===== src/rtl/mycpu_ctrl_if.sv =====
// Instruction-memory fetch bus between mycpu_ctrl and imem.
// The word is accepted on the edge where imem_req and imem_valid are both high.
interface mycpu_ctrl_if;
  logic        imem_req;
  logic [15:0] imem_addr;
  logic        imem_valid;
  logic [15:0] imem_rdata;

  modport master (
    output imem_req,
    output imem_addr,
    input  imem_valid,
    input  imem_rdata
  );

  modport slave (
    input  imem_req,
    input  imem_addr,
    output imem_valid,
    output imem_rdata
  );
endinterface


===== src/rtl/mycpu_ctrl.sv =====
// mycpu multi-cycle control sequencer.
// Fetches, decodes and sequences register-file/fu control; owns PC and Z/N flags.
module mycpu_ctrl #(
  parameter logic [15:0] RESET_PC = 16'h0000
) (
  input  logic         clk,
  input  logic         rst,
  mycpu_ctrl_if.master imem,
  output logic [3:0]   fs_out,
  output logic [2:0]   sa_out,
  output logic [2:0]   sb_out,
  output logic [2:0]   dr_out,
  output logic         rf_we_out,
  input  logic         z_in,
  input  logic         n_in,
  output logic         z_flag_out,
  output logic         n_flag_out
);

  typedef enum logic [2:0] {
    IDLE,
    FETCH,
    DECODE,
    EXEC,
    WB
  } state_t;

  localparam logic [3:0] OP_BRZ = 4'd14;
  localparam logic [3:0] OP_JMP = 4'd15;

  state_t      state;
  logic [15:0] pc;
  logic [15:0] ir;
  logic        req_q;

  logic [3:0]  op;
  logic        is_branch;
  logic [15:0] off9;
  logic [15:0] off12;

  assign op        = ir[15:12];
  assign is_branch = (op == OP_BRZ) || (op == OP_JMP);
  assign off9      = {{7{ir[8]}}, ir[8:0]};
  assign off12     = {{4{ir[11]}}, ir[11:0]};

  assign imem.imem_req  = req_q;
  assign imem.imem_addr = pc;

  always_ff @(posedge clk or posedge rst) begin
    if (rst) begin
      state      <= IDLE;
      pc         <= RESET_PC;
      ir         <= 16'h0000;
      req_q      <= 1'b0;
      fs_out     <= 4'd0;
      sa_out     <= 3'd0;
      sb_out     <= 3'd0;
      dr_out     <= 3'd0;
      rf_we_out  <= 1'b0;
      z_flag_out <= 1'b0;
      n_flag_out <= 1'b0;
    end else begin
      unique case (state)
        IDLE: begin
          state <= FETCH;
          req_q <= 1'b1;
        end
        FETCH: begin
          if (imem.imem_valid) begin
            ir    <= imem.imem_rdata;
            pc    <= pc + 16'd1;
            req_q <= 1'b0;
            state <= DECODE;
          end
        end
        DECODE: begin
          fs_out <= ir[15:12];
          dr_out <= ir[11:9];
          sa_out <= ir[8:6];
          sb_out <= ir[5:3];
          state  <= EXEC;
        end
        EXEC: begin
          // pc already points past the branch word
          if (is_branch) begin
            if (op == OP_JMP)
              pc <= pc + off12;
            else if (z_flag_out)
              pc <= pc + off9;
            req_q <= 1'b1;
            state <= FETCH;
          end else begin
            z_flag_out <= z_in;
            n_flag_out <= n_in;
            rf_we_out  <= 1'b1;
            state      <= WB;
          end
        end
        WB: begin
          rf_we_out <= 1'b0;
          req_q     <= 1'b1;
          state     <= FETCH;
        end
        default: begin
          state <= IDLE;
          req_q <= 1'b0;
        end
      endcase
    end
  end

endmodule


===== src/flat_wrapper.sv =====
// flat-port wrapper written by rule: the top's interface ports become plain ports
module mycpu_ctrl_flat 
#(
  parameter logic [15:0] RESET_PC = 16'h0000
)
  (clk, rst, fs_out, sa_out, sb_out, dr_out, rf_we_out, z_in, n_in, z_flag_out, n_flag_out, imem_imem_req, imem_imem_addr, imem_imem_valid, imem_imem_rdata);
  mycpu_ctrl_if imem_i ();
  input  logic clk;
  input  logic rst;
  output logic [3:0] fs_out;
  output logic [2:0] sa_out;
  output logic [2:0] sb_out;
  output logic [2:0] dr_out;
  output logic rf_we_out;
  input  logic z_in;
  input  logic n_in;
  output logic z_flag_out;
  output logic n_flag_out;
  output wire logic [$bits(imem_i.imem_req)-1:0] imem_imem_req;
  output wire logic [$bits(imem_i.imem_addr)-1:0] imem_imem_addr;
  input wire logic [$bits(imem_i.imem_valid)-1:0] imem_imem_valid;
  input wire logic [$bits(imem_i.imem_rdata)-1:0] imem_imem_rdata;
  assign imem_imem_req = imem_i.imem_req;
  assign imem_imem_addr = imem_i.imem_addr;
  assign imem_i.imem_valid = imem_imem_valid;
  assign imem_i.imem_rdata = imem_imem_rdata;
  mycpu_ctrl #(.RESET_PC(RESET_PC)) u_core (.clk(clk), .rst(rst), .imem(imem_i), .fs_out(fs_out), .sa_out(sa_out), .sb_out(sb_out), .dr_out(dr_out), .rf_we_out(rf_we_out), .z_in(z_in), .n_in(n_in), .z_flag_out(z_flag_out), .n_flag_out(n_flag_out));
endmodule

===== config.mk =====
export PLATFORM = ihp-sg13g2
export DESIGN_NAME = mycpu_ctrl_flat
export DESIGN_NICKNAME = d
export VERILOG_FILES = /design/src/rtl/mycpu_ctrl_if.sv /design/src/rtl/mycpu_ctrl.sv /design/src/flat_wrapper.sv
export SDC_FILE = /design/constraint.sdc
export NUM_CORES = 1
export LEC_CHECK = 0
export BUFFER_PORTS_ARGS = -buffer_cell sg13g2_buf_2
export CORE_MARGIN = 20
export CORE_UTILIZATION = 40
export DETAILED_ROUTE_END_ITERATION = 12
export MAX_ROUTING_LAYER = Metal4
export SYNTH_ARGS = -nofsm -noshare
export SYNTH_HDL_FRONTEND = slang
export SYNTH_SLANG_ARGS = --single-unit
export TNS_END_PERCENT = 5

===== constraint.sdc =====
create_clock -name clk -period 2.3 [get_ports clk]
set_input_delay 0.23 -clock clk [delete_from_list [all_inputs] [get_ports clk]]
set_output_delay 0.23 -clock clk [all_outputs]
set_load 0.01 [all_outputs]

===== ihp-sg13g2_excerpts/config.mk =====
# Excerpt of ihp-sg13g2/config.mk
# A value set with ?= is a default, which the design's own settings replace.
export DONT_USE_CELLS += \
sg13g2_lgcp_1 \
sg13g2_sighold \
sg13g2_slgcp_1 \
sg13g2_dfrbp_2
export IO_PLACER_V ?= Metal2
export IO_PLACER_H ?= Metal3
export CORE_MARGIN ?= 17.5
export PLACE_DENSITY ?= 0.65
export MIN_ROUTING_LAYER    ?= Metal2
export MAX_ROUTING_LAYER    ?= Metal5

===== ihp-sg13g2_excerpts/tech.lef =====
# Excerpt of ihp-sg13g2/lef/sg13g2_tech.lef
LAYER Metal2
  TYPE ROUTING ;
  DIRECTION VERTICAL ;
  PITCH 0.48 ;
  WIDTH 0.20 ;
END Metal2
LAYER Metal3
  TYPE ROUTING ;
  DIRECTION HORIZONTAL ;
  PITCH 0.42 ;
  WIDTH 0.20 ;
END Metal3
LAYER Metal4
  TYPE ROUTING ;
  DIRECTION VERTICAL ;
  PITCH 0.48 ;
  WIDTH 0.20 ;
END Metal4
LAYER Metal5
  TYPE ROUTING ;
  DIRECTION HORIZONTAL ;
  PITCH 0.42 ;
  WIDTH 0.20 ;
END Metal5
# Excerpt of ihp-sg13g2/lef/sg13g2_stdcell.lef
SITE CoreSite
  CLASS CORE ;
  SIZE 0.48 BY 3.78 ;
END CoreSite

===== ihp-sg13g2_excerpts/setRC.tcl =====
# Excerpt of ihp-sg13g2/setRC.tcl
# Resistance in kohm and capacitance in pF, per um of wire. Final timing uses extracted values instead.
set_layer_rc -layer Metal2 -resistance 2.53519E-03 -capacitance 1.69121E-04
set_layer_rc -layer Metal3 -resistance 1.54329E-03 -capacitance 1.82832E-04
set_layer_rc -layer Metal4 -resistance 6.31424E-04 -capacitance 1.66454E-04
set_layer_rc -layer Metal5 -resistance 6.84051E-04 -capacitance 8.57431E-05
set_wire_rc -signal -resistance 2.07259E-03 -capacitance 1.73072E-04
set_wire_rc -clock -resistance 2.48603E-03 -capacitance 1.44812E-04

===== ihp-sg13g2_excerpts/cells.lib =====
/* Excerpt of the cell library that the flow read, with its values unchanged. It holds, for a
   selection of cell families, the type with the most total area after synthesis of the first run.
   It also covers part of the worst setup path after layout of the first run. Some of that path's
   arcs have their delay table, with only the index points near the path's slews and loads. Where
   several tables fit an arc's edges, the slowest sets its delay; tables that set no delay on this
   path are left out. The other tables are samples, cut to their first index points. Everything else
   is left out. */
/* ihp-sg13g2/lib/sg13g2_stdcell_typ_1p20V_25C.lib */
library (sg13g2_stdcell_typ_1p20V_25C) {
  delay_model : table_lookup;
  capacitive_load_unit (1,pf);
  leakage_power_unit : "1pW";
  time_unit : "1ns";
  voltage_unit : "1V";
  nom_temperature : 25;
  nom_voltage : 1.2;
  operating_conditions (sg13g2_stdcell_typ_1p20V_25C) {
    process : 1;
    temperature : 25;
    voltage : 1.2;
  }
  power_lut_template (POWER_7x7ds1) {
    variable_1 : input_transition_time;
    variable_2 : total_output_net_capacitance;
  }
  lu_table_template (TIMING_DELAY_7x7ds1) {
    variable_1 : input_net_transition;
    variable_2 : total_output_net_capacitance;
  }
  power_lut_template (passive_POWER_7x1ds1) {
    variable_1 : input_transition_time;
  }
  cell (sg13g2_a22oi_1) {
    area : 10.8486;
    pin (Y) {
      direction : "output";
      function : "!((A1*A2)+(B1*B2))";
      timing () {
        related_pin : "B2";
        timing_sense : negative_unate;
        timing_type : combinational;
        when : "(A1 * !A2)";
        cell_rise (TIMING_DELAY_7x7ds1) {
          index_1 ("0.0186, 0.0966");
          index_2 ("0.001, 0.0234");
          values ( \
            "0.0488768, 0.181292", \
            "0.0767183, 0.216653" \
          );
        }
      }
    }
    pin (A1) {
      direction : "input";
      capacitance : 0.00310361;
      rise_capacitance : 0.00308057;
      fall_capacitance : 0.00312665;
    }
    pin (A2) {
      direction : "input";
      capacitance : 0.00309569;
      rise_capacitance : 0.00314706;
      fall_capacitance : 0.00304433;
    }
    pin (B1) {
      direction : "input";
      capacitance : 0.00303787;
      rise_capacitance : 0.00317505;
      fall_capacitance : 0.0029007;
    }
    pin (B2) {
      direction : "input";
      capacitance : 0.00301539;
      rise_capacitance : 0.00307879;
      fall_capacitance : 0.002952;
    }
  }
  cell (sg13g2_and3_1) {
    area : 12.7008;
    pin (X) {
      direction : "output";
      function : "(A*B*C)";
      timing () {
        related_pin : "A";
        timing_sense : positive_unate;
        timing_type : combinational;
        cell_rise (TIMING_DELAY_7x7ds1) {
          index_1 ("0.0186, 0.0966, 0.174");
          index_2 ("0.001, 0.0234");
          values ( \
            "0.0899004, 0.165508", \
            "0.1217, 0.197818", \
            "0.144849, 0.222502" \
          );
        }
      }
    }
    pin (A) {
      direction : "input";
      capacitance : 0.00253572;
      rise_capacitance : 0.0025286;
      fall_capacitance : 0.00254283;
    }
    pin (B) {
      direction : "input";
      capacitance : 0.00251441;
      rise_capacitance : 0.00255653;
      fall_capacitance : 0.00247229;
    }
    pin (C) {
      direction : "input";
      capacitance : 0.00252248;
      rise_capacitance : 0.00257661;
      fall_capacitance : 0.00246835;
    }
  }
  cell (sg13g2_dfrbpq_1) {
    area : 48.9888;
    cell_leakage_power : 510.516;
    pin (Q) {
      direction : "output";
      function : "IQ";
      timing () {
        related_pin : "CLK";
        timing_sense : non_unate;
        timing_type : rising_edge;
        cell_rise (TIMING_DELAY_7x7ds1) {
          index_1 ("0.0186, 0.0966");
          index_2 ("0.001, 0.0234, 0.039, 0.0648");
          values ( \
            "0.156312, 0.221556, 0.264872, 0.336742", \
            "0.193883, 0.259702, 0.303134, 0.374646" \
          );
        }
      }
    }
    pin (CLK) {
      direction : "input";
      capacitance : 0.00276968;
      rise_capacitance : 0.00296935;
      fall_capacitance : 0.00253673;
      internal_power () {
        rise_power (passive_POWER_7x1ds1) {
          index_1 ("0.0186, 0.0966");
          values ( \
            "0.0110468, 0.0106605" \
          );
        }
      }
    }
    pin (D) {
      direction : "input";
      capacitance : 0.00141962;
      rise_capacitance : 0.00140953;
      fall_capacitance : 0.00142972;
    }
    pin (RESET_B) {
      direction : "input";
      capacitance : 0.00508666;
      rise_capacitance : 0.00509659;
      fall_capacitance : 0.00507838;
    }
    ff (IQ,IQN) {
      clear : "RESET_B'";
      clocked_on : "CLK";
      next_state : "D";
    }
  }
  cell (sg13g2_mux2_1) {
    area : 18.144;
    cell_leakage_power : 246.339;
    pin (X) {
      direction : "output";
      function : "(!S*A0)+(S*A1)";
      internal_power () {
        related_pin : "S";
        rise_power (POWER_7x7ds1) {
          index_1 ("0.0186, 0.0966");
          index_2 ("0.001, 0.0234");
          values ( \
            "0.00907677, 0.00945737", \
            "0.00898543, 0.00934673" \
          );
        }
      }
    }
    pin (A0) {
      direction : "input";
      capacitance : 0.00278055;
      rise_capacitance : 0.00282301;
      fall_capacitance : 0.00273808;
    }
    pin (A1) {
      direction : "input";
      capacitance : 0.00288461;
      rise_capacitance : 0.0029269;
      fall_capacitance : 0.00284232;
    }
    pin (S) {
      direction : "input";
      capacitance : 0.00505031;
      rise_capacitance : 0.00509659;
      fall_capacitance : 0.00500403;
    }
  }
  cell (sg13g2_nand3b_1) {
    area : 12.7008;
    pin (Y) {
      direction : "output";
      function : "!(!A_N*B*C)";
      timing () {
        related_pin : "A_N";
        timing_sense : positive_unate;
        timing_type : combinational;
        cell_rise (TIMING_DELAY_7x7ds1) {
          index_1 ("0.0966, 0.174");
          index_2 ("0.001, 0.0234");
          values ( \
            "0.088347, 0.153572", \
            "0.109583, 0.17525" \
          );
        }
      }
    }
    pin (A_N) {
      direction : "input";
      capacitance : 0.00222256;
      rise_capacitance : 0.00225252;
      fall_capacitance : 0.00219259;
    }
    pin (B) {
      direction : "input";
      capacitance : 0.00297309;
      rise_capacitance : 0.00307879;
      fall_capacitance : 0.00286738;
    }
    pin (C) {
      direction : "input";
      capacitance : 0.00298984;
      rise_capacitance : 0.00311115;
      fall_capacitance : 0.00286853;
    }
  }
  cell (sg13g2_nor2_1) {
    area : 7.2576;
    pin (Y) {
      direction : "output";
      function : "!(A+B)";
      timing () {
        related_pin : "A";
        timing_sense : negative_unate;
        timing_type : combinational;
        cell_fall (TIMING_DELAY_7x7ds1) {
          index_1 ("0.0186, 0.0966");
          index_2 ("0.001, 0.0234");
          values ( \
            "0.025147, 0.0766595", \
            "0.0514367, 0.123247" \
          );
        }
      }
    }
    pin (A) {
      direction : "input";
      capacitance : 0.00304068;
      rise_capacitance : 0.00301218;
      fall_capacitance : 0.00306918;
    }
    pin (B) {
      direction : "input";
      capacitance : 0.00291906;
      rise_capacitance : 0.00299277;
      fall_capacitance : 0.00284534;
    }
  }
  cell (sg13g2_o21ai_1) {
    area : 9.072;
    cell_leakage_power : 126.64;
    pin (Y) {
      direction : "output";
      function : "!((A1+A2)*B1)";
      timing () {
        related_pin : "A1";
        timing_sense : negative_unate;
        timing_type : combinational;
        cell_fall (TIMING_DELAY_7x7ds1) {
          index_1 ("0.0186, 0.0966");
          index_2 ("0.001, 0.0234");
          values ( \
            "0.0463427, 0.141384", \
            "0.0732122, 0.176555" \
          );
        }
      }
    }
    pin (A1) {
      direction : "input";
      capacitance : 0.00337155;
      rise_capacitance : 0.00346418;
      fall_capacitance : 0.00327892;
    }
    pin (A2) {
      direction : "input";
      capacitance : 0.0033406;
      rise_capacitance : 0.00352754;
      fall_capacitance : 0.00315366;
    }
    pin (B1) {
      direction : "input";
      capacitance : 0.00320963;
      rise_capacitance : 0.00329962;
      fall_capacitance : 0.00311964;
    }
  }
}

# ---- Use of the excerpt's cells after synthesis of the first run
# cell_type n area_um2
set synth_cell_usage {}
lappend synth_cell_usage {dfrbpq_1 52 2547.4}
lappend synth_cell_usage {mux2_1 26 471.7}
lappend synth_cell_usage {o21ai_1 32 290.3}
lappend synth_cell_usage {nor2_1 19 137.9}
lappend synth_cell_usage {a22oi_1 10 108.5}
lappend synth_cell_usage {and3_1 7 88.9}
lappend synth_cell_usage {nand3b_1 5 63.5}
lappend synth_cell_usage {{types not in the excerpt (21)} 159 1507.8}
lappend synth_cell_usage {{all cells} 310 5216.0}

# ---- Slew, load and delay along the final worst setup path of the first run
# Extracted parasitics: loads include the wires, and delays are computed at the effective capacitance, not at the whole load.
dict set report layout_launch {
  path_type {reg-to-reg}
  launch_clk_at_ns 0.2310
}
# cell_type arc edge_in_out input_wire_delay_ns in_slew_ns fanout load_cap_pF arc_delay_ns t_out_ns
set layout_arcs {}
lappend layout_arcs {dfrbpq_1 {CLK -> Q} {rise -> rise} 0.0000 0.0489 7 0.0298 0.2542 0.4852}
lappend layout_arcs {nand3b_1 {A_N -> Y} {rise -> rise} 0.0002 0.1266 2 0.0075 0.1156 0.6010}
lappend layout_arcs {buf_1 {A -> X} {rise -> rise} 0.0000 0.0611 8 0.0336 0.1620 0.7630}
lappend layout_arcs {buf_2 {A -> X} {rise -> rise} 0.0001 0.1424 5 0.0240 0.1439 0.9070}
lappend layout_arcs {or2_1 {B -> X} {rise -> rise} 0.0001 0.0616 2 0.0111 0.1007 1.0078}
lappend layout_arcs {nand3_1 {C -> Y} {rise -> fall} 0.0000 0.0549 1 0.0039 0.0871 1.0949}
lappend layout_arcs {a22oi_1 {B2 -> Y} {fall -> rise} 0.0000 0.0910 3 0.0118 0.1418 1.2367}
lappend layout_arcs {and3_1 {A -> X} {rise -> rise} 0.0001 0.1327 4 0.0175 0.1891 1.4259}
lappend layout_arcs {nor2_1 {A -> Y} {rise -> fall} 0.0002 0.0880 3 0.0180 0.1012 1.5274}
lappend layout_arcs {a221oi_1 {B1 -> Y} {fall -> rise} 0.0003 0.0772 1 0.0041 0.1437 1.6713}
lappend layout_arcs {buf_2 {A -> X} {rise -> rise} 0.0000 0.1204 3 0.0161 0.1245 1.7958}
lappend layout_arcs {buf_1 {A -> X} {rise -> rise} 0.0003 0.0462 3 0.0102 0.0885 1.8846}
lappend layout_arcs {and2_1 {A -> X} {rise -> rise} 0.0001 0.0505 1 0.0058 0.0942 1.9788}
lappend layout_arcs {o21ai_1 {A1 -> Y} {rise -> fall} 0.0001 0.0375 1 0.0039 0.0653 2.0442}
lappend layout_arcs {nor4_1 {A -> Y} {fall -> rise} 0.0000 0.0437 1 0.0038 0.1568 2.2010}
dict set report layout_capture {
  arrival_time_ns 2.2011
  t_required_ns 2.3988
  slack_ns 0.1977
}

==> impl_metrics.toml, run 1 <==
[sta]
final-hold-violation-count = 0
report.final.setup_viol = 0
fmaxAchievable_mhz = 476
fin_crit_sh_pct = 91.4
max_fanout_violation_count = 0
worst_pin_slew_ns = 0.295
final-max-slew-violation-count = 0
clock_skew_ns = 0.0133
finalWorstSetupSlack_ns = 0.198
slew-limit-headroom_pct = 88.2
period_minus_ws_final_ns = 2.10

[die]
die_area_sq_um = 23800
initial_utilization_pct = 41.8
row_count = 29
die_width_microns = 154
die_extent_in_y_microns = 154
tap-cell-count = 0
coreArea_sq_um = 12500
floorplan.io_pins = 54

[route]
route.final.wire_length_microns = 10200
metal4WireLength_microns = 288
dr_total_vias = 2496
drcViolationCount = 0
drtAntennaViolNets = 0
drt_pass1_iterations = 4
via_per_inst = 6.37
wl_per_cell_microns = 26.1
metal3_wirelength_microns = 4620
wirelength_metal2_microns = 5330
highest_layer = "Metal4"
detailedRoute.firstIterationViolations = 94

[yosys]
yosys_register_bits = 52
yosysTopAreaCellShare_pct = 48.8
predominant_post_synthesis_flop_cell = "sg13g2_dfrbpq_1"
synth_area_leaders = "sg13g2_dfrbpq_1, sg13g2_mux2_1, sg13g2_o21ai_1"
syn_inst = 310
ys_top_cells_by_count = "sg13g2_dfrbpq_1, sg13g2_o21ai_1, sg13g2_nand2_1"
synth_cell_types = 28
synth_nets = 331
synthDominantAreaCellType = "sg13g2_dfrbpq_1"
syn_area_sq_um = 5220
synth_sequential_area_ratio_pct = 48.8
synth_most_common_cell = "sg13g2_dfrbpq_1"
synth_area_per_cell_sq_um = 16.8
yosys_warnings = 1

[critical_path]
arrival_ns = 2.20
setup.worst_path.class = "reg -> reg"
worst_setup_path_end_kind = "flop"
critical-path-max-stage-delay_ns = 0.25
critical_path.n_buffers_inverters = 4
timing.critical_path.required_ns = 2.40
worst_path_slowest_cell = "sg13g2_dfrbpq_1"
startpoint_type = "flop"
timing.critical_path.from = "u_core.state[2]"
crit_path_cell_trace = "nand3b_1, buf_1, buf_2, or2_1, nand3_1, a22oi_1, and3_1, nor2_1, a221oi_1, buf_2, buf_1, and2_1, o21ai_1, nor4_1"
timing.rr.start = "u_core.state[2]"
setup.reg_to_reg.worst_slack_ns = 0.20
critPathTopFamily = "simple AND/OR/NAND/NOR gates"
critPathMaxFanout = 8

[clocking]
cts_sinks = 52
cts_tree = "done"
cts-root-buf = "sg13g2_buf_4"
clock_latency_of_the_later_clocked_register_in_the_worst_skew_pair_ns = 0.24
htree_levels = 3
cts_resized = 0
numCtsBuffers = 9
cts.path.max_buffers = 2
clk_pin_slew_ns = 0.06

[hold_path]
hold_start = "imem_imem_rdata[6]"
min_path_type = "in -> reg"

[placement]
post-place-ws_ns = 0.0674
dp_hpwl_microns = 7960
gp_congestion = 0.612
io_buffer_count = 53

[layout]
finalCoreUtilization_pct = 47.9
drive_gt1_share_pct = 17.6
n_fill_cell = 752
antennaDiodeCount = 0
area.growth.synth_to_final_pct = 14.5
finalNetCount = 411

[power]
power_per_standard_cell_area_nw_per_um2 = 633
power_leakage_nw = 431
vdd_ir_drop_max_mv = 10.6

[global_route]
grt_pass1_vias = 2553
grt_first_pass_wirelength_microns = 16300
grt_use_total_pct = 8.26
grt.overflow.total = 0
initial_antenna_violation_count = 0
largest_net_degree_at_the_start_of_global_routing = 9

[outcome]
outcome = "finished clean"

[job]
maxCapViolCount = 0
[worst register-to-register path, delay by kind of cell (launching register included)]
| kind | cells | stage delay, ns |
|---|---|---|
| AOI/OAI and AO/OA | 3 | 0.35 |
| and+or+nand+nor | 7 | 0.85 |
| DFF | 1 | 0.25 |
| buffers and inverters | 4 | 0.51 |
[final timing paths]
check | endpoint | cells after the start
setup / recovery | u_core.imem.imem_addr[11] | 14
hold / removal | u_core.ir[6] | 3
setup reg to reg | u_core.imem.imem_addr[11] | 14
hold reg to reg | u_core.imem.imem_addr[10] | 1
max in group asynchronous | u_core.imem.imem_addr[6] | 5
min in group asynchronous | u_core.fs_out[2] | 2
[layout by cell type (no fill, tap or decap), drive strengths merged, types with 12 or more instances in the layout]
cell,Yosys,routed
mux2,26,26
nand2,29,29
a21oi,14,14
dfrbpq,52,52
nand3,13,13
inv,18,22
buf,14,92
xnor2,12,12
nor2,19,19
o21ai,32,32
[cell families after synthesis]
logic type / synth area share (%)
AOI/OAI and AO/OA: 13.8
xor gates and xnor gates: 4.73
buffers and inverters: 3.86
DFF: 48.8
muxes: 9.04
and+or+nand+nor: 19.8
[flip-flops by register name, summed over array words and instances, names as in the netlist]
signal,count
u_core.rf_we_out,1
u_core.state,3
u_core.ir,16
u_core.fs_out,4
u_core.imem.imem_req,1
u_core.n_flag_out,1
u_core.sb_out,3
u_core.sa_out,3
u_core.imem.imem_addr,16
u_core.dr_out,3
u_core.z_flag_out,1
[through the flow]
step | TNS, ns | total power [mW] | hold WS, ns | area, sq um | cells
floorplan | 0 | 2.95 | 0.291 | 5220 | 310
global placement | 0 | 3.42 | 0.297 | 5790 | 375
detailed placement | 0 | 3.45 | 0.301 | 5790 | 375
CTS | 0 | 3.80 | 0.136 | 5940 | 388
global route | -0.00319 | 4.02 | 0.144 | 5970 | 392
finish | 0 | 3.78 | 0.149 | 5970 | 392
[repair_timing]
item | in CTS | in global routing
hold endpoints to repair | 0 | 0
hold buffers | 0 | 0
setup buffers | 0 | 4
endpoints found under the setup margin | 0 | 5
[power breakdown]
| part | switching (mW) | internal [mW] |
|---|---|---|
| registers | 0.279 | 1.80 |
| logic | 0.713 | 0.641 |
| clock network | 0.199 | 0.150 |
[final cells by class]
class / instances / area [sq um] / share of cell area (%)
inverters: 18 / 98.0 / 1.64
multi-input cells: 226 / 2470 / 41.3
repair buffers: 83 / 708 / 11.8
clock inverters: 4 / 21.8 / 0.365
flip-flops and latches: 52 / 2550 / 42.6
clock buffers: 9 / 131 / 2.19
[per-layer routing]
metal,track usage [%],vias up
Metal1,-,1300
Metal3,9.63,60
Metal2,14.5,1136
Metal5,-,-
Metal4,0.212,0
(Power assumes the default switching activity.)
==> run 2: changes to the inputs <==
--- a/config.mk
+++ b/config.mk
@@ -12,2 +12,3 @@
 export MAX_ROUTING_LAYER = Metal4
+export SETUP_SLACK_MARGIN = 0.2
 export SYNTH_ARGS = -nofsm -noshare
==> constraint.sdc (replaced) <==
create_clock -name clk -period 2.3 [get_ports clk]
set_input_delay 0.46 -clock clk [delete_from_list [all_inputs] [get_ports clk]]
set_output_delay 0.46 -clock clk [all_outputs]
set_load 0.01 [all_outputs]
==> run 2 against run 1 <==
Effect of this change: hold slack gained 0.16 ns; design area rose by 2.1%; non-clock buffer count is 13 higher; via count up 1.7%; sequential cell count unchanged; sequential share of layout area down 0.77 points; utilization is 0.99 points higher; clock skew barely moved; global-route usage fell by 0.076 points; combinational power increased by 5%; routed wire length grew 1.7%; critical path type unchanged.
==> impl_metrics.toml, run 2 (synthesized netlist as in run 1, its figures left out) <==
[outcome]
outcome = "finished clean"

[sta]
report.final.setup_viol = 0
max_fanout_violation_count = 0
worst_pin_slew_ns = 0.305
setup_repair_after_global_routing_missed_its_margin = "yes"
clock_skew_ns = 0.0128
final-max-slew-violation-count = 0
period_minus_ws_final_ns = 2.03
fin_crit_sh_pct = 88.1
final-hold-violation-count = 0
fmaxAchievable_mhz = 493
setup_tns_ns = 0
slew-limit-headroom_pct = 87.8

[layout]
finalNetCount = 424
antennaDiodeCount = 0
area.growth.synth_to_final_pct = 16.9
mostFrequentLayoutCell = "sg13g2_buf_2"
layout.area.seq_sq_um = 2550
drive_gt1_share_pct = 18.8
commonest_non_fill_non_tap_cells_in_the_layout = "sg13g2_buf_2, sg13g2_dfrbpq_1, sg13g2_buf_1"
finalCoreUtilization_pct = 48.9
n_fill_cell = 760
multi_input_comb_area_sq_um = 2470

[critical_path]
worst_setup_path_end_kind = "flop"
setup.worst_path.class = "reg -> reg"
timing.critical_path.required_ns = 2.41
critPathMaxFanout = 7
startpoint_type = "flop"
arrival_ns = 2.14

[placement]
io_buffer_count = 53
dp_hpwl_microns = 7970
gp_congestion = 0.611

[global_route]
grt_use_total_pct = 8.19
global_route.usage.metal2_pct = 14.5
grt_pass1_vias = 2564
global_route.usage.metal3_pct = 9.59
grt.overflow.total = 0
globalRoutemetal4Util_pct = 0
largest_net_degree_at_the_start_of_global_routing = 9
initial_antenna_violation_count = 0
grt_first_pass_wirelength_microns = 16200
grt_most_used_layer = "Metal2"

[clocking]
cts_tree = "done"
cts-root-buf = "sg13g2_buf_4"
cts.path.max_buffers = 2
cts_sinks = 52
clock_latency_of_the_later_clocked_register_in_the_worst_skew_pair_ns = 0.24
clk_pin_slew_ns = 0.05
htree_levels = 3
numCtsBuffers = 9

[route]
drt_pass1_iterations = 4
wirelength_metal2_microns = 5500
detailedRoute.firstIterationViolations = 149
metal3_wirelength_microns = 4710
metal4WireLength_microns = 205
dr_total_vias = 2539
via_per_inst = 6.27
wl_per_cell_microns = 25.7
drtAntennaViolNets = 0
drcViolationCount = 0
route.final.wire_length_microns = 10400

[die]
die_area_sq_um = 23800
coreArea_sq_um = 12500
floorplan.io_pins = 54
tap-cell-count = 0
die_width_microns = 154
initial_utilization_pct = 41.8
die_extent_in_y_microns = 154
row_count = 29

[power]
power_per_standard_cell_area_nw_per_um2 = 632
vdd_ir_drop_max_mv = 6.42
power_leakage_nw = 420

[hold_path]
min_path_type = "reg -> reg"

[job]
maxCapViolCount = 0
## run 2: where the power goes
part / switching, mW / internal [mW] / total, mW
sequential: 0.275 / 1.80 / 2.07
clock: 0.204 / 0.150 / 0.354
combinational: 0.737 / 0.684 / 1.42
total: 1.22 / 2.63 / 3.85
## run 2: through the flow
stage | setup slack (ns) | cells | instance area, sq um | hold WS [ns] | power [mW]
6_report | 0.274 | 405 | 6100 | 0.313 | 3.85
4_1_cts | 0.155 | 392 | 5970 | 0.311 | 3.81
3_3_place_gp | 0.223 | 376 | 5790 | 0.297 | 3.42
5_1_grt | 0.122 | 405 | 6100 | 0.330 | 4.08
3_5_place_dp | 0.0626 | 376 | 5790 | 0.296 | 3.45
2_1_floorplan | 0.416 | 310 | 5220 | 0.291 | 2.95
## run 2: routing by layer
metal,share of wire [%],vias up
Metal1,-,1331
Metal4,2.0,0
Metal5,0,-
Metal3,45,42
Metal2,53,1166
## run 2: path summary, 6_finish.rpt
| check | end | startpoint | depth (start not counted) | slack (ns) |
|---|---|---|---|---|
| worst min register to register | u_core.imem.imem_addr[10] | u_core.imem.imem_addr[10] | 1 | 0.31 |
| max in group asynchronous | u_core.imem.imem_addr[9] | rst | 4 | 1.17 |
| worst max register to register | u_core.imem.imem_addr[13] | u_core.state[0] | 12 | 0.27 |
| worst min-delay path | u_core.imem.imem_addr[10] | u_core.imem.imem_addr[10] | 1 | 0.31 |
| min in group asynchronous | u_core.state[0] | rst | 2 | 0.57 |
| worst max-delay path | u_core.imem.imem_addr[13] | u_core.state[0] | 12 | 0.27 |
## run 2: what timing repair did
action                                  CTS  global route
pin swaps                                 1            11
setup buffers                             3            13
gates cloned                              0             0
hold buffers                              0             0
resized for setup                         1             5
endpoints found under the setup margin    5             8
## run 2: area by class of cell
class	instances	share of cell area, %
inverters	18	1.61
clock buffers	9	2.14
clock inverters	4	0.357
flip-flops and latches	52	41.9
multi-input cells	226	40.6
repair buffers	96	13.5
## run 2: critical path, stage by stage (launching register included)
cell and delay, ns:
sg13g2_dfrbpq_2 0.22, sg13g2_nand3b_1 0.14, sg13g2_buf_2 0.14, sg13g2_o21ai_1 0.13, sg13g2_nand3_1 0.11, sg13g2_a221oi_1 0.20
sg13g2_nand3_1 0.15, sg13g2_o21ai_1 0.22, sg13g2_buf_2 0.14, sg13g2_nand2_2 0.09, sg13g2_nand2_2 0.10, sg13g2_mux2_1 0.18
sg13g2_xnor2_1 0.09
==> run 3: changes to the inputs <==
PLACE_DENSITY_LB_ADDON = 0.2   (was default)
==> run 3 against run 2 <==
Effect of this change: utilization shrank 0.60 points; sequential cell count is the same; sequential share of layout area grew 0.52 points; fmax grew 5.4%; routed wire length shrank 1.0%; design area shrank 1.2%; hold slack lost 0.0078 ns; critical endpoint is now u_core.imem.imem_addr[15]; largest power group unchanged.
==> impl_metrics.toml, run 3 (synthesized netlist as in run 1, its figures left out) <==
[die]
die_area_sq_um = 23800
initial_utilization_pct = 41.8
row_count = 29
floorplan.io_pins = 54
die_width_microns = 154
die_extent_in_y_microns = 154
tap-cell-count = 0
coreArea_sq_um = 12500

[sta]
slew-limit-headroom_pct = 87.5
finalWorstSetupSlack_ns = 0.378
period_minus_ws_final_ns = 1.92
clock_skew_ns = 0.0133
max_fanout_violation_count = 0
report.final.setup_viol = 0
setup_tns_ns = 0
final-max-slew-violation-count = 0
setup_repair_after_global_routing_missed_its_margin = "yes"
fin_crit_sh_pct = 83.6
fmaxAchievable_mhz = 520
worst_pin_slew_ns = 0.313
final-hold-violation-count = 0

[route]
dr_total_vias = 2439
drtAntennaViolNets = 0
detailedRoute.firstIterationViolations = 108
route.final.wire_length_microns = 10300
via_per_inst = 6.14
drt_pass1_iterations = 4
wl_per_cell_microns = 26.0
drcViolationCount = 0

[layout]
layout.cells.non_filler = 397
drive_gt1_share_pct = 18.9
commonest_non_fill_non_tap_cells_in_the_layout = "sg13g2_buf_2, sg13g2_dfrbpq_1, sg13g2_o21ai_1"
mostFrequentLayoutCell = "sg13g2_buf_2"
multi_input_comb_area_sq_um = 2470
n_fill_cell = 743
finalCoreUtilization_pct = 48.3
finalNetCount = 416
layout.area.seq_sq_um = 2550
area.growth.synth_to_final_pct = 15.4
antennaDiodeCount = 0

[clocking]
cts-root-buf = "sg13g2_buf_4"
clock_latency_of_the_later_clocked_register_in_the_worst_skew_pair_ns = 0.24
cts.path.max_buffers = 2
cts_tree = "done"
htree_levels = 3
cts.hold.buffers_added = 0
clk_pin_slew_ns = 0.05
numCtsBuffers = 9
cts_sinks = 52

[critical_path]
arrival_ns = 2.04
startpoint_type = "flop"
worst_setup_path_end_kind = "flop"
timing.critical_path.required_ns = 2.42
setup.worst_path.class = "reg -> reg"
critPathMaxFanout = 7

[global_route]
grt.overflow.total = 0
grt_first_pass_wirelength_microns = 16600
largest_net_degree_at_the_start_of_global_routing = 9
initial_antenna_violation_count = 0
grt_use_total_pct = 8.43
grt_pass1_vias = 2591

[power]
power.total_mw = 3.81
power_per_standard_cell_area_nw_per_um2 = 632
power_leakage_nw = 431
vdd_ir_drop_max_mv = 5.19

[placement]
io_buffer_count = 53
gp_congestion = 0.617
post-place-ws_ns = 0.124
dp_hpwl_microns = 7980
dp_cells = 374

[hold_path]
min_path_type = "reg -> reg"

[outcome]
outcome = "finished clean"

[job]
maxCapViolCount = 0
[run 3: changes by cell type in the layout (fill, tap and decap cells not counted)]
cell,before,now
sg13g2_buf_1,36,29
sg13g2_buf_8,1,0
[run 3: repair_timing]
item                       in CTS  in global routing
setup buffers                   3                  7
gates resized for setup         1                  5
pin swaps                       2                 10
setup endpoints to repair       5                  8
[run 3: area by class of cell]
cell class,count,area share [%]
clock buffers,9,2.17
clock inverters,4,0.362
inverters,18,1.63
multi-input cells,226,41.1
flip-flops and latches,52,42.4
repair buffers,88,12.4
[run 3: path summary, 6_finish.rpt]
kind / cells past startpoint / start / end / slack (ns)
max in group asynchronous: 4 / rst / u_core.z_flag_out / 1.16
min in group asynchronous: 2 / rst / u_core.imem.imem_addr[15] / 0.59
setup / recovery: 12 / u_core.state[2] / u_core.imem.imem_addr[15] / 0.38
hold reg to reg: 1 / u_core.state[2] / u_core.imem.imem_req / 0.31
setup reg to reg: 12 / u_core.state[2] / u_core.imem.imem_addr[15] / 0.38
hold / removal: 1 / u_core.state[2] / u_core.imem.imem_req / 0.31
[run 3: critical path: stages, from the launching register on]
cell and delay (ns):
sg13g2_dfrbpq_2 0.20, sg13g2_buf_2 0.09, sg13g2_nor2b_2 0.13, sg13g2_and2_2 0.20
sg13g2_a221oi_1 0.09, sg13g2_a221oi_1 0.23, sg13g2_nand3_1 0.15, sg13g2_o21ai_1 0.13
sg13g2_buf_2 0.13, sg13g2_nand4_1 0.11, sg13g2_and4_1 0.13, sg13g2_a221oi_1 0.13
sg13g2_nand3b_1 0.09
[run 3: stage by stage]
step	hold slack, ns	instance area, sq um
floorplan	0.291	5220
global placement	0.294	5780
detailed placement	0.306	5780
CTS	0.320	5960
global route	0.315	6020
finish	0.305	6020
[run 3: metal layers]
metal   part of all wire [%]  routed length, microns  track usage, %  vias up
Metal1                     -                       -               -     1320
Metal2                    54                    5550            14.8     1091
Metal3                    45                    4660            10.0       28
Metal4                  0.94                      97               0        0
Metal5                     0                       0               -        -
[run 3: report_power, final]
part,internal [mW],switching (mW),total [mW]
combinational,0.660,0.718,1.38
clock,0.150,0.201,0.351
sequential,1.80,0.275,2.08
